$ cat src/rtl/hazard_ctrl.sv
// Hazard controller for the 5-stage RV32I core: shadows the EX/MEM destinations,
// registers EX operand forwarding selects, and sequences load-use/mem-wait/redirect stalls.
module hazard_ctrl #(
  parameter int CNT_W = 16
) (
  input  logic             i_clk,
  input  logic             i_rst_n,
  input  logic             i_id_valid,
  input  logic [4:0]       i_id_rs1,
  input  logic [4:0]       i_id_rs2,
  input  logic             i_id_use_rs1,
  input  logic             i_id_use_rs2,
  input  logic [4:0]       i_id_rd,
  input  logic             i_id_reg_wen,
  input  logic             i_id_mem_read,
  input  logic             i_ex_redirect,
  input  logic             i_mem_valid,
  input  logic             i_mem_ready,
  output logic             o_frwd_alu_op1,
  output logic             o_frwd_mem_alu_op1,
  output logic             o_frwd_mem_op1,
  output logic             o_frwd_alu_op2,
  output logic             o_frwd_mem_alu_op2,
  output logic             o_frwd_mem_op2,
  output logic             o_stall_fd,
  output logic             o_stall_all,
  output logic             o_flush_fd,
  output logic             o_bubble_ex,
  output logic [CNT_W-1:0] o_lu_cnt
);

  // e1 shadows the instruction in EX, e2 the one in MEM
  logic       e1_valid, e1_wen, e1_load;
  logic [4:0] e1_rd;
  logic       e2_valid, e2_wen, e2_load;
  logic [4:0] e2_rd;

  logic       mw, lu, lu_taken;
  logic [2:0] fwd1, fwd2;

  function automatic logic writes(input logic v, input logic w, input logic [4:0] rd,
                                  input logic [4:0] r);
    return v & w & (rd == r) & (r != 5'd0);
  endfunction

  // returns {alu, mem_alu, mem}; nearest producer wins
  function automatic logic [2:0] fwd_sel(input logic use_r, input logic [4:0] r,
                                         input logic e1v, input logic e1w, input logic [4:0] e1r,
                                         input logic e2v, input logic e2w, input logic [4:0] e2r,
                                         input logic e2l);
    logic [2:0] sel;
    sel = 3'b000;
    if (use_r) begin
      if (writes(e1v, e1w, e1r, r))
        sel = 3'b100;
      else if (writes(e2v, e2w, e2r, r) && !e2l)
        sel = 3'b010;
      else if (writes(e2v, e2w, e2r, r))
        sel = 3'b001;
    end
    return sel;
  endfunction

  always_comb begin
    mw = i_mem_valid & ~i_mem_ready;
    lu = i_id_valid & e1_valid & e1_load & e1_wen & (e1_rd != 5'd0) &
         ((i_id_use_rs1 & (i_id_rs1 == e1_rd)) | (i_id_use_rs2 & (i_id_rs2 == e1_rd)));
    o_stall_fd  = 1'b0;
    o_stall_all = 1'b0;
    o_flush_fd  = 1'b0;
    o_bubble_ex = 1'b0;
    lu_taken    = 1'b0;
    if (mw) begin
      o_stall_all = 1'b1;
    end else if (i_ex_redirect) begin
      o_flush_fd  = 1'b1;
      o_bubble_ex = 1'b1;
    end else if (lu) begin
      o_stall_fd  = 1'b1;
      o_bubble_ex = 1'b1;
      lu_taken    = 1'b1;
    end
    fwd1 = fwd_sel(i_id_use_rs1, i_id_rs1, e1_valid, e1_wen, e1_rd,
                   e2_valid, e2_wen, e2_rd, e2_load);
    fwd2 = fwd_sel(i_id_use_rs2, i_id_rs2, e1_valid, e1_wen, e1_rd,
                   e2_valid, e2_wen, e2_rd, e2_load);
  end

  always_ff @(posedge i_clk) begin
    if (!i_rst_n) begin
      e1_valid <= 1'b0;
      e1_wen   <= 1'b0;
      e1_load  <= 1'b0;
      e1_rd    <= 5'd0;
      e2_valid <= 1'b0;
      e2_wen   <= 1'b0;
      e2_load  <= 1'b0;
      e2_rd    <= 5'd0;
      {o_frwd_alu_op1, o_frwd_mem_alu_op1, o_frwd_mem_op1} <= 3'b000;
      {o_frwd_alu_op2, o_frwd_mem_alu_op2, o_frwd_mem_op2} <= 3'b000;
      o_lu_cnt <= '0;
    end else if (!mw) begin
      e2_valid <= e1_valid;
      e2_wen   <= e1_wen;
      e2_load  <= e1_load;
      e2_rd    <= e1_rd;
      e1_valid <= i_id_valid & ~o_bubble_ex;
      e1_wen   <= i_id_reg_wen;
      e1_load  <= i_id_mem_read;
      e1_rd    <= i_id_rd;
      {o_frwd_alu_op1, o_frwd_mem_alu_op1, o_frwd_mem_op1} <= o_bubble_ex ? 3'b000 : fwd1;
      {o_frwd_alu_op2, o_frwd_mem_alu_op2, o_frwd_mem_op2} <= o_bubble_ex ? 3'b000 : fwd2;
      if (lu_taken && (o_lu_cnt != {CNT_W{1'b1}}))
        o_lu_cnt <= o_lu_cnt + {{(CNT_W-1){1'b0}}, 1'b1};
    end
  end

endmodule

$ cat config.mk
export PLATFORM = ihp-sg13g2
export DESIGN_NAME = hazard_ctrl
export DESIGN_NICKNAME = d
export VERILOG_FILES = /design/src/rtl/hazard_ctrl.sv
export SDC_FILE = /design/constraint.sdc
export NUM_CORES = 1
export LEC_CHECK = 0
export ABC_AREA = 1
export BUFFER_PORTS_ARGS = -buffer_cell sg13g2_buf_4
export CAP_MARGIN = 25
export CORE_MARGIN = 22
export CORE_UTILIZATION = 50
export CTS_CLUSTER_DIAMETER = 30
export DETAILED_ROUTE_END_ITERATION = 6
export GPL_TIMING_DRIVEN = 0
export PLACE_DENSITY = 0.75
export SKIP_CTS_REPAIR_TIMING = 1
export SLEW_MARGIN = 20
export SYNTH_ARGS = -nofsm -noshare
export SYNTH_HDL_FRONTEND = slang
export SYNTH_SLANG_ARGS = --single-unit
$ cat constraint.sdc
create_clock -name i_clk -period 1.9 [get_ports i_clk]
set_clock_uncertainty 0.1 [all_clocks]
set_input_delay 0.285 -clock i_clk [delete_from_list [all_inputs] [get_ports i_clk]]
set_output_delay 0.285 -clock i_clk [all_outputs]
set_load 0.01 [all_outputs]
======== Word level (Yosys, flattened, before mapping) ========
Cells that the tools add are included.
storage, ports and cells
  bits in registers ....................... 38
  bits in latches ......................... 0
  memory bits (writable) .................. 0
  ROM bits ................................ 0
  input bits .............................. 25
  output and inout bits ................... 26
  word-level logic and storage cells ...... 72
  memories ................................ 0
cells by class
  $add $sub $neg .......................... 1
  multipliers ............................. 0
  div/mod/pow operators ................... 0
  $lt $le $gt $ge ......................... 0
  equality and inequality tests ........... 7
  shifts and indexed selects .............. 0
  mux-type cells .......................... 18
  bitwise gates (word level) .............. 23
  reduce and logical (&&, ||, !) cells .... 8
operators by type and width
  kind                                            number
  == test 5 bit                                   6
  bitwise AND 1 bit                               19
  2-to-1 mux 3 bit                                6
  adder 16 x 1 -> 16 bit (second input constant)  1
  != test 16 bit (second input constant)          1
  nonzero test 5 bit                              3
  2-to-1 mux 1 bit                                10
  2-to-1 mux 2 bit                                2
  logical AND 1 bit                               3
  NOT 1 bit                                       3
  AND reduction 2 bit                             1
  logical NOT 1 bit                               1
  OR 1 bit                                        1

======== Longest topological paths before layout ========
Gate-level depths: netlist of run 1.
  depth in word-level cells ............... 10
  mapped depth ............................ 12
  depth with buffers taken out ............ 12

======== Worst setup path before layout of run 1 ========
No wires, ideal clock.
  kind .................................... register to register
  start point ............................. register o_lu_cnt[1]
  end point ............................... register o_lu_cnt[6]
  library setup time ...................... 0.116 ns
  arrival time ............................ 1.401 ns
  required time ........................... 1.684 ns
  setup slack ............................. 0.283 ns
  cell stages (with the launch flop) ...... 12
  path buffers ............................ 2
  period minus slack after synthesis ...... 1.617 ns
  path through ............................ dfrbpq_1 -> nand3_1 -> nor3_2 -> nand4_1 -> nor2_2 -> nand3_1 -> nor3_2 -> nand3_1 -> buf_4 -> buf_8 -> a21oi_1 -> and2_1
between the ends
  longest elaborated chain between the ends .. 3
  elaborated cells between the ends (all ways) .. 4
  classes of those cells .................. 1 x add/sub; 1 x eq/ne; 2 x reduce/logical
RTL lines
  item                                                                            line  RTL
  start, declared                                                                 29    output logic [CNT_W-1:0] o_lu_cnt
  start signal, assigned                                                          114   o_lu_cnt <= o_lu_cnt + {{(CNT_W-1){1'b0}}, 1'b1};
  parallel branches: the longest is 3 deep, another holds adder 16 x 1 -> 16 bit  n/a
Several ways; the timed one is not identified.
A chain may end at the register's enable or synchronous reset.

======== Worst setup path after layout of run 1 ========
  start point ............................. register o_lu_cnt[1]
  end point ............................... register o_lu_cnt[1]
The elaborated chain is that of the path after synthesis.

==> impl_metrics.toml, run 1 <==
[placement]
io_buffers = 50
dpl.hpwl_um = 6720
place.gp.congestion = 0.502
dp.cells = 383
postPlaceCellArea_sq_um = 5060

[synthesis]
syn_inst = 286
seq_area_frac_synth_pct = 46.6
synth.distinct_cells = 26
yosysWarnings = 1
syn_area_sq_um = 4000
avgSynthCellArea_sq_um = 14.0
ys_ff_latch = 38

[status]
violations = "setup timing"
outcome = "finished, violations left"

[grt]
grt_pass1_vias = 2069
grt_pass1_wl_um = 12800
grt-ovfl-total = 0
globalRouteTotalUtil_pct = 6.59
grt_max_degree = 9
antenna_found_initial = 0

[sta]
slew_viol_final = 0
relSlewSlack_pct = 89.8
clock.fmax_mhz = 522
fanout_violations = 0
min_period_over_period_pct = 101
timing.hold.ws_ns = 0.145
period_minus_slack_ns = 1.92
setup_viol = 2
fin_ws_ns = -0.0172
rsz0062_at_grt = "true"
hold_viol = 0
tightest_slew_ns = 0.255

[worst_setup_path]
end_kind = "flip-flop"
path_cells = "nand3_1, nor3_2, nand4_1, nor2_2, nand3_1, nor3_2, nand3_1, buf_4, buf_8, buf_16, nand3_1, nand2_1, nor2b_1"
crit_top_cell = "nand3_1"
worstPathMaxFanout = 8
critPathLaunchType = "flip-flop"
path_class = "flip-flop to flip-flop"
slowest_stage = "nand4_1"
cp_slowest_stage_delay_ns = 0.21
worstPathArrival_ns = 1.91
crit_required_ns = 1.90

[detailed_routing]
dr.first_iter.drc_count = 102
viasPerCell = 5.31
ant_nets = 0
dr.pass1.iters = 4
num_vias = 2162
metal3_wirelength_um = 3640
wl_per_cell_um = 20.6
routed_wl_um = 8390
drcViolationCount = 0
wl_metal4_um = 425
wl_metal2_um = 4330

[power]
p_total_mw = 1.61
p_leak_nw = 179
ir_drop_uv = 2970
p_per_area_nw_per_um2 = 300

[run]
cap_viol_max_count = 0

[layout]
stdcell_area_sq_um = 5370
mostFrequentLayoutCells = "buf_4, inv_1, nand2_1, tiehi, dfrbpq_1"
reg_top3 = "o_lu_cnt x16, e1_rd x5, e2_rd x5"
fin_nets = 432
largest_register_ffs = 16
top_register = "o_lu_cnt"
drive_gt1_share_pct = 19.7
n_antenna_cell = 0
final_common_cell = "buf_4"
fin_cells = 407
area_growth_pct = 34.5

[clock_tree]
tritoncts = "built"
htreeDepth = 3
cts-root-buf = "buf_4"
clock_latency_ns = 0.23
cts.sinks = 38
cts_buffers = 9
clock_path_buffers = 2
path_clk_slew_ns = 0.04

[floorplanning]
num_rows = 23
die_x_um = 133
dieArea_sq_um = 17800
num_io_pins = 51
core_area_sq_um = 7760
n_tap_cell = 0
start_util_pct = 51.5
die-height_um = 133

[min_path]
min_path_type = "input port to flip-flop"
==> metrics by stage <==
| step | utilization, % | TNS, ns | setup WS (ns) |
|---|---|---|---|
| global route | 69.2 | -2.25 | -0.177 |
| finish | 69.2 | -0.0184 | -0.0172 |
| detailed placement | 65.2 | -0.787 | -0.118 |
| global placement | 64.3 | 0 | 0.0776 |
| CTS | 67.0 | -0.902 | -0.130 |
| floorplan | - | 0 | 0.283 |
==> worst max-delay path: cells and delay by family, from the launching register on <==
| family | cells | cell delay (ns) |
|---|---|---|
| DFF | 1 | 0.20 |
| buffers and inverters | 3 | 0.25 |
| and+or+nand+nor | 10 | 1.26 |
==> power by group <==
group	internal [mW]	total [mW]	switching [mW]
Combinational	0.0614	0.134	0.0722
Clock	0.177	0.361	0.184
Sequential	1.11	1.12	0.0130
==> worst paths after layout <==
path         cells past startpoint         from  slack [ns]            to
min reg2reg                      2     e2_valid        0.19      e2_valid
max reg2reg                     13  o_lu_cnt[1]       -0.02   o_lu_cnt[1]
max                             13  o_lu_cnt[1]       -0.02   o_lu_cnt[1]
min                              3      i_rst_n        0.14  o_lu_cnt[15]
==> metal layers <==
layer | track usage (%) | vias to the layer above | part of all wire [%]
Metal4 | 0.241 | 0 | 5.1
Metal3 | 10.0 | 72 | 43
Metal2 | 17.0 | 910 | 52
Metal5 | 0 | - | 0
Metal1 | - | 1180 | -
==> synthesized netlist by cell type <==
master | n | share of area, %
a21oi_1 | 33 | 7.5
a22oi_1 | 9 | 2.4
and2_1 | 3 | 0.68
and3_1 | 1 | 0.32
buf_1 | 5 | 0.91
buf_2 | 1 | 0.23
buf_4 | 1 | 0.36
buf_8 | 3 | 1.8
dfrbpq_1 | 38 | 47
inv_1 | 43 | 5.9
nand2_1 | 39 | 7.1
nand2_2 | 1 | 0.27
nand2b_1 | 4 | 0.91
nand3_1 | 18 | 4.1
nand3b_1 | 1 | 0.32
nand4_1 | 6 | 1.6
nor2_1 | 23 | 4.2
nor2_2 | 2 | 0.55
nor2b_1 | 8 | 1.8
nor3_1 | 11 | 2.5
nor3_2 | 2 | 0.82
nor4_1 | 3 | 0.82
o21ai_1 | 20 | 4.5
tiehi | 1 | 0.18
xnor2_1 | 3 | 1.1
xor2_1 | 7 | 2.5
==> kinds of logic after synthesis <==
logic type,after synthesis,synth area share (%)
AO/OA/AOI/OAI,62,14.5
XOR/XNOR,10,3.63
buffers and inverters,53,9.13
flip-flops,38,46.6
other,1,0.182
AND/OR/NAND/NOR,122,26.0
==> cell type report <==
| class | instances | area (sq um) |
|---|---|---|
| Buffer | 10 | 131 |
| Clock inverter | 2 | 10.9 |
| Timing Repair Buffer | 73 | 934 |
| Fill cell | 394 | 2390 |
| Inverter | 43 | 234 |
| Tie cell | 38 | 276 |
| Clock buffer | 9 | 131 |
| Multi-Input combinational cell | 194 | 1790 |
| Sequential cell | 38 | 1870 |
(Power assumes the default switching activity.)
==> inputs of run 2 (changes only) <==
Settings changed: BUFFER_PORTS_ARGS -buffer_cell sg13g2_buf_4 to unset, CORE_ASPECT_RATIO set to 2, DONT_BUFFER_PORTS set to 1, PLACE_DENSITY 0.75 to 0.67.
==> impl_metrics.toml, run 2 (synthesis results as in run 1) <==
[status]
outcome = "finished, violations left"
violations = "setup timing"

[clock_tree]
tritoncts = "built"
cts-root-buf = "buf_4"
cts_buffers = 9
cts.sinks = 38
path_clk_slew_ns = 0.04
clock_latency_ns = 0.22
htreeDepth = 3
clock_path_buffers = 2

[layout]
mostFrequentLayoutCells = "inv_1, tiehi, nand2_1"
n_antenna_cell = 0
drive_gt1_share_pct = 10.9
reg_top3 = "o_lu_cnt x16, e1_rd x5, e2_rd x5"
final_common_cell = "inv_1"
largest_register_ffs = 16
fin_cells = 358
fin_nets = 383
fill_cells = 458
top_register = "o_lu_cnt"
area_growth_pct = 18.0

[worst_setup_path]
worstPathMaxFanout = 8
worst-r2r-cell-count = 14
end_kind = "flip-flop"
r2r_slack_ns = -0.06
path_class = "flip-flop to flip-flop"
critPathLaunchType = "flip-flop"
worstPathArrival_ns = 1.96
crit_required_ns = 1.91

[placement]
dp.cells = 333
io_buffers = 0
dpl.hpwl_um = 7270
place.gp.congestion = 0.491

[grt]
antenna_found_initial = 0
grt_max_degree = 9
grt-ovfl-total = 0
grt_pass1_wl_um = 13000
grt_pass1_vias = 1878
globalRouteTotalUtil_pct = 6.89

[sta]
min_period_over_period_pct = 103
hold_viol = 0
fin_tns_setup_ns = -0.341
fin_ws_ns = -0.0562
clock.fmax_mhz = 511
period_minus_slack_ns = 1.96
rsz0062_at_grt = "true"
tightest_slew_ns = 0.232
timing.hold.ws_ns = 0.0770
slew_viol_final = 0
setup_viol = 10
fanout_violations = 0
relSlewSlack_pct = 90.7

[min_path]
min_path_type = "input port to flip-flop"
holdPathStages = 2

[detailed_routing]
ant_nets = 0
dr.first_iter.drc_count = 159
dr.pass1.iters = 4
num_vias = 2126
routed_wl_um = 8770
viasPerCell = 5.94
drcViolationCount = 0
wl_per_cell_um = 24.5

[floorplanning]
num_io_pins = 51
n_tap_cell = 0
core_area_sq_um = 7840
die-height_um = 170
dieArea_sq_um = 18300
num_rows = 33
die_x_um = 107
start_util_pct = 50.9

[power]
p_comb_share_pct = 6.3
ir_drop_uv = 2690
seqPwrFrac_pct = 71.2
p_total_mw = 1.57
p_leak_nw = 208
p_per_area_nw_per_um2 = 333
switchingPower_uw = 253
internal-power_mw = 1.32
netSwitchingFraction_pct = 16.1
clkPwrFrac_pct = 22.5

[run]
cap_viol_max_count = 0
[run 2: cell count changes in the layout (fill, tap and decap cells not counted), moves of 2 or more]
cell      change
dfrbpq_1      -2
nand2_2       +2
buf_4        -48
nor3_2        +3
nor3_1        -3
dfrbpq_2      +2
buf_2         -2
nand2_1       -2
[run 2: path summary, 6_finish.rpt]
check	startpoint	endpoint
worst min-delay path	i_rst_n	o_lu_cnt[15]
worst max register to register	o_lu_cnt[1]	o_lu_cnt[6]
worst min register to register	e2_valid	e2_valid
worst max-delay path	o_lu_cnt[1]	o_lu_cnt[6]
[run 2: final cells by class]
class,count,area [sq um],area share (%)
sequential,38,1870,39.7
multi-input combinational,194,1820,38.5
buffer,10,131,2.77
tie,38,276,5.85
clock buffer,9,131,2.77
inverter,43,236,5.00
timing repair buffer,24,243,5.16
clock inverter,2,10.9,0.231
[run 2: metal layers]
metal	share of wire, %	wire (um)	global-route usage (%)	vias up
Metal1	-	-	-	1080
Metal2	59	5210	20.6	959
Metal3	34	3010	8.26	87
Metal4	6.3	552	0.268	0
Metal5	0	0	0	-
[run 2: power by group through the flow]
stage	Sequential, mW	Clock, mW	Combinational (mW)
3_3_place_gp	1.13	0	0.0907
5_1_grt	1.12	0.397	0.113
4_1_cts	1.12	0.367	0.0969
2_1_floorplan	1.13	0	0.0725
6_report	1.12	0.353	0.0989
3_5_place_dp	1.13	0	0.0966
[run 2: through the flow]
stage	util (%)	instance area, sq um	setup slack (ns)
6_report	60.1	4710	-0.0562
5_1_grt	60.1	4710	-0.204
4_1_cts	57.1	4480	-0.250
3_5_place_dp	55.3	4340	-0.234
3_3_place_gp	54.4	4260	-0.0131
2_1_floorplan	-	4260	0.283
[run 2: worst max-delay path, stage by stage (launching register included)]
cell and delay [ns]:
dfrbpq_2 0.23, nand3_1 0.12, buf_4 0.11, nor3_2 0.14, nand4_1 0.22, nor2_2 0.11
nand3_1 0.09, buf_4 0.10, nor3_2 0.10, nand3_1 0.10, buf_4 0.11, buf_8 0.08
buf_16 0.07, a21oi_1 0.06, and2_1 0.10
==> inputs of run 3 (changes only) <==
==> constraint.sdc (replaced) <==
create_clock -name i_clk -period 1.9 [get_ports i_clk]
set_clock_uncertainty 0.1 [all_clocks]
set_input_delay 0.19 -clock i_clk [delete_from_list [all_inputs] [get_ports i_clk]]
set_output_delay 0.19 -clock i_clk [all_outputs]
set_load 0.01 [all_outputs]
==> impl_metrics.toml, run 3 (synthesis results as in run 1) <==
[worst_setup_path]
crit_top_cell = "nand3_1"
end_kind = "flip-flop"
path_class = "flip-flop to flip-flop"
r2r_start = "o_lu_cnt[1]"
r2r_slack_ns = -0.05
rr_endpoint = "o_lu_cnt[3]"
cp_slowest_stage_delay_ns = 0.22
worstPathMaxFanout = 8
slowest_stage = "dfrbpq_2"
worst-r2r-cell-count = 15
worstPathArrival_ns = 1.95
critPathLaunchType = "flip-flop"
path_cells = "nand3_1, buf_4, nor3_2, nand4_1, nor2_2, nand3_1, buf_4, nor3_2, nand3_1, buf_4, buf_8, buf_16, nand3_1, nand2_1, nor2_1"
crit_required_ns = 1.90

[grt]
grt_pass1_wl_um = 13000
grt-ovfl-total = 0
globalRouteTotalUtil_pct = 6.89
grt_pass1_vias = 1878
grt_max_degree = 9
antenna_found_initial = 0

[layout]
reg_top3 = "o_lu_cnt x16, e1_rd x5, e2_rd x5"
largest_register_ffs = 16
final_common_cell = "inv_1"
top_register = "o_lu_cnt"
area_growth_pct = 19.5
n_antenna_cell = 0
fin_nets = 387
mostFrequentLayoutCells = "inv_1, tiehi, nand2_1"
drive_gt1_share_pct = 9.94
fill_cells = 459

[floorplanning]
die-height_um = 170
die_x_um = 107
start_util_pct = 50.9
num_rows = 33
core_area_sq_um = 7840
n_tap_cell = 0
num_io_pins = 51
dieArea_sq_um = 18300

[detailed_routing]
ant_nets = 0
routed_wl_um = 8890
wl_per_cell_um = 24.5
num_vias = 2133
drcViolationCount = 0
dr.first_iter.drc_count = 127
dr.pass1.iters = 4
viasPerCell = 5.89

[placement]
dp_slack_ns = -0.234
dpl.hpwl_um = 7270
io_buffers = 0
place.gp.congestion = 0.491

[clock_tree]
path_clk_slew_ns = 0.04
cts.sinks = 38
cts_buffers = 9
tritoncts = "built"
clock_latency_ns = 0.22
cts-root-buf = "buf_4"
clock_path_buffers = 2
htreeDepth = 3

[sta]
hold_viol = 0
period_minus_slack_ns = 1.95
tightest_slew_ns = 0.243
rsz0062_at_grt = "true"
fanout_violations = 0
fin_ws_ns = -0.0477
setup_viol = 8
relSlewSlack_pct = 90.3
min_period_over_period_pct = 103
slew_viol_final = 0
clock.fmax_mhz = 513
timing.hold.ws_ns = 0.0102

[power]
p_per_area_nw_per_um2 = 331
ir_drop_uv = 2670
p_leak_nw = 205

[status]
outcome = "finished, violations left"
violations = "setup timing"

[min_path]
hold_start = "i_id_rd[3]"
min_path_type = "input port to flip-flop"
holdPathStages = 2
hold_path_end = "e1_rd[3]"

[run]
cap_viol_max_count = 0
## run 3: cell types whose count changed in the layout (fill, tap and decap cells not counted), sizes merged
cell,change
dlygate4sd3,+5
buf,-1
## run 3: per-layer routing
metal	GRT usage, %	vias to the layer above	wire [um]
Metal5	0	-	0
Metal4	0.268	0	358
Metal3	8.26	79	3050
Metal2	20.6	964	5480
Metal1	-	1090	-
## run 3: worst max path at each step
| stage | end | from | slack, ns |
|---|---|---|---|
| after global routing | o_lu_cnt[4] | o_lu_cnt[1] | -0.20 |
| after global placement | o_lu_cnt[11] | o_lu_cnt[1] | -0.01 |
| after floorplan | o_lu_cnt[6] | o_lu_cnt[1] | 0.28 |
| after detailed placement | o_lu_cnt[3] | o_lu_cnt[1] | -0.23 |
| after CTS | o_lu_cnt[3] | o_lu_cnt[1] | -0.25 |
| final | o_lu_cnt[3] | o_lu_cnt[1] | -0.05 |
## run 3: report_power, final
part | switching [mW] | internal [mW]
Sequential | 0.0127 | 1.11
Combinational | 0.0659 | 0.0410
Clock | 0.178 | 0.177
Total | 0.257 | 1.32
## run 3: layout make-up
class / instances / area, sq um / share of cell area (%)
Buffer: 10 / 131 / 2.74
Inverter: 43 / 234 / 4.90
Multi-Input combinational cell: 194 / 1820 / 38.0
Clock buffer: 9 / 131 / 2.74
Timing Repair Buffer: 28 / 308 / 6.46
Tie cell: 38 / 276 / 5.78
Sequential cell: 38 / 1870 / 39.1
Clock inverter: 2 / 10.9 / 0.228
## run 3: worst max-delay path, delay by kind of cell, from the launching register on
family | cells | cell delay [ns]
buffers and inverters | 5 | 0.47
DFF | 1 | 0.22
and+or+nand+nor | 10 | 1.02
## run 3: through the flow
| step | power [mW] | util, % | TNS [ns] | instances | instance area (sq um) |
|---|---|---|---|---|---|
| CTS | 1.58 | 57.1 | -2.00 | 344 | 4480 |
| detailed placement | 1.23 | 55.3 | -1.81 | 333 | 4340 |
| finish | 1.58 | 60.9 | -0.266 | 362 | 4770 |
| global route | 1.64 | 60.9 | -2.18 | 362 | 4770 |
| floorplan | 1.20 | - | 0 | 323 | 4260 |
| global placement | 1.22 | 54.4 | -0.0439 | 323 | 4260 |
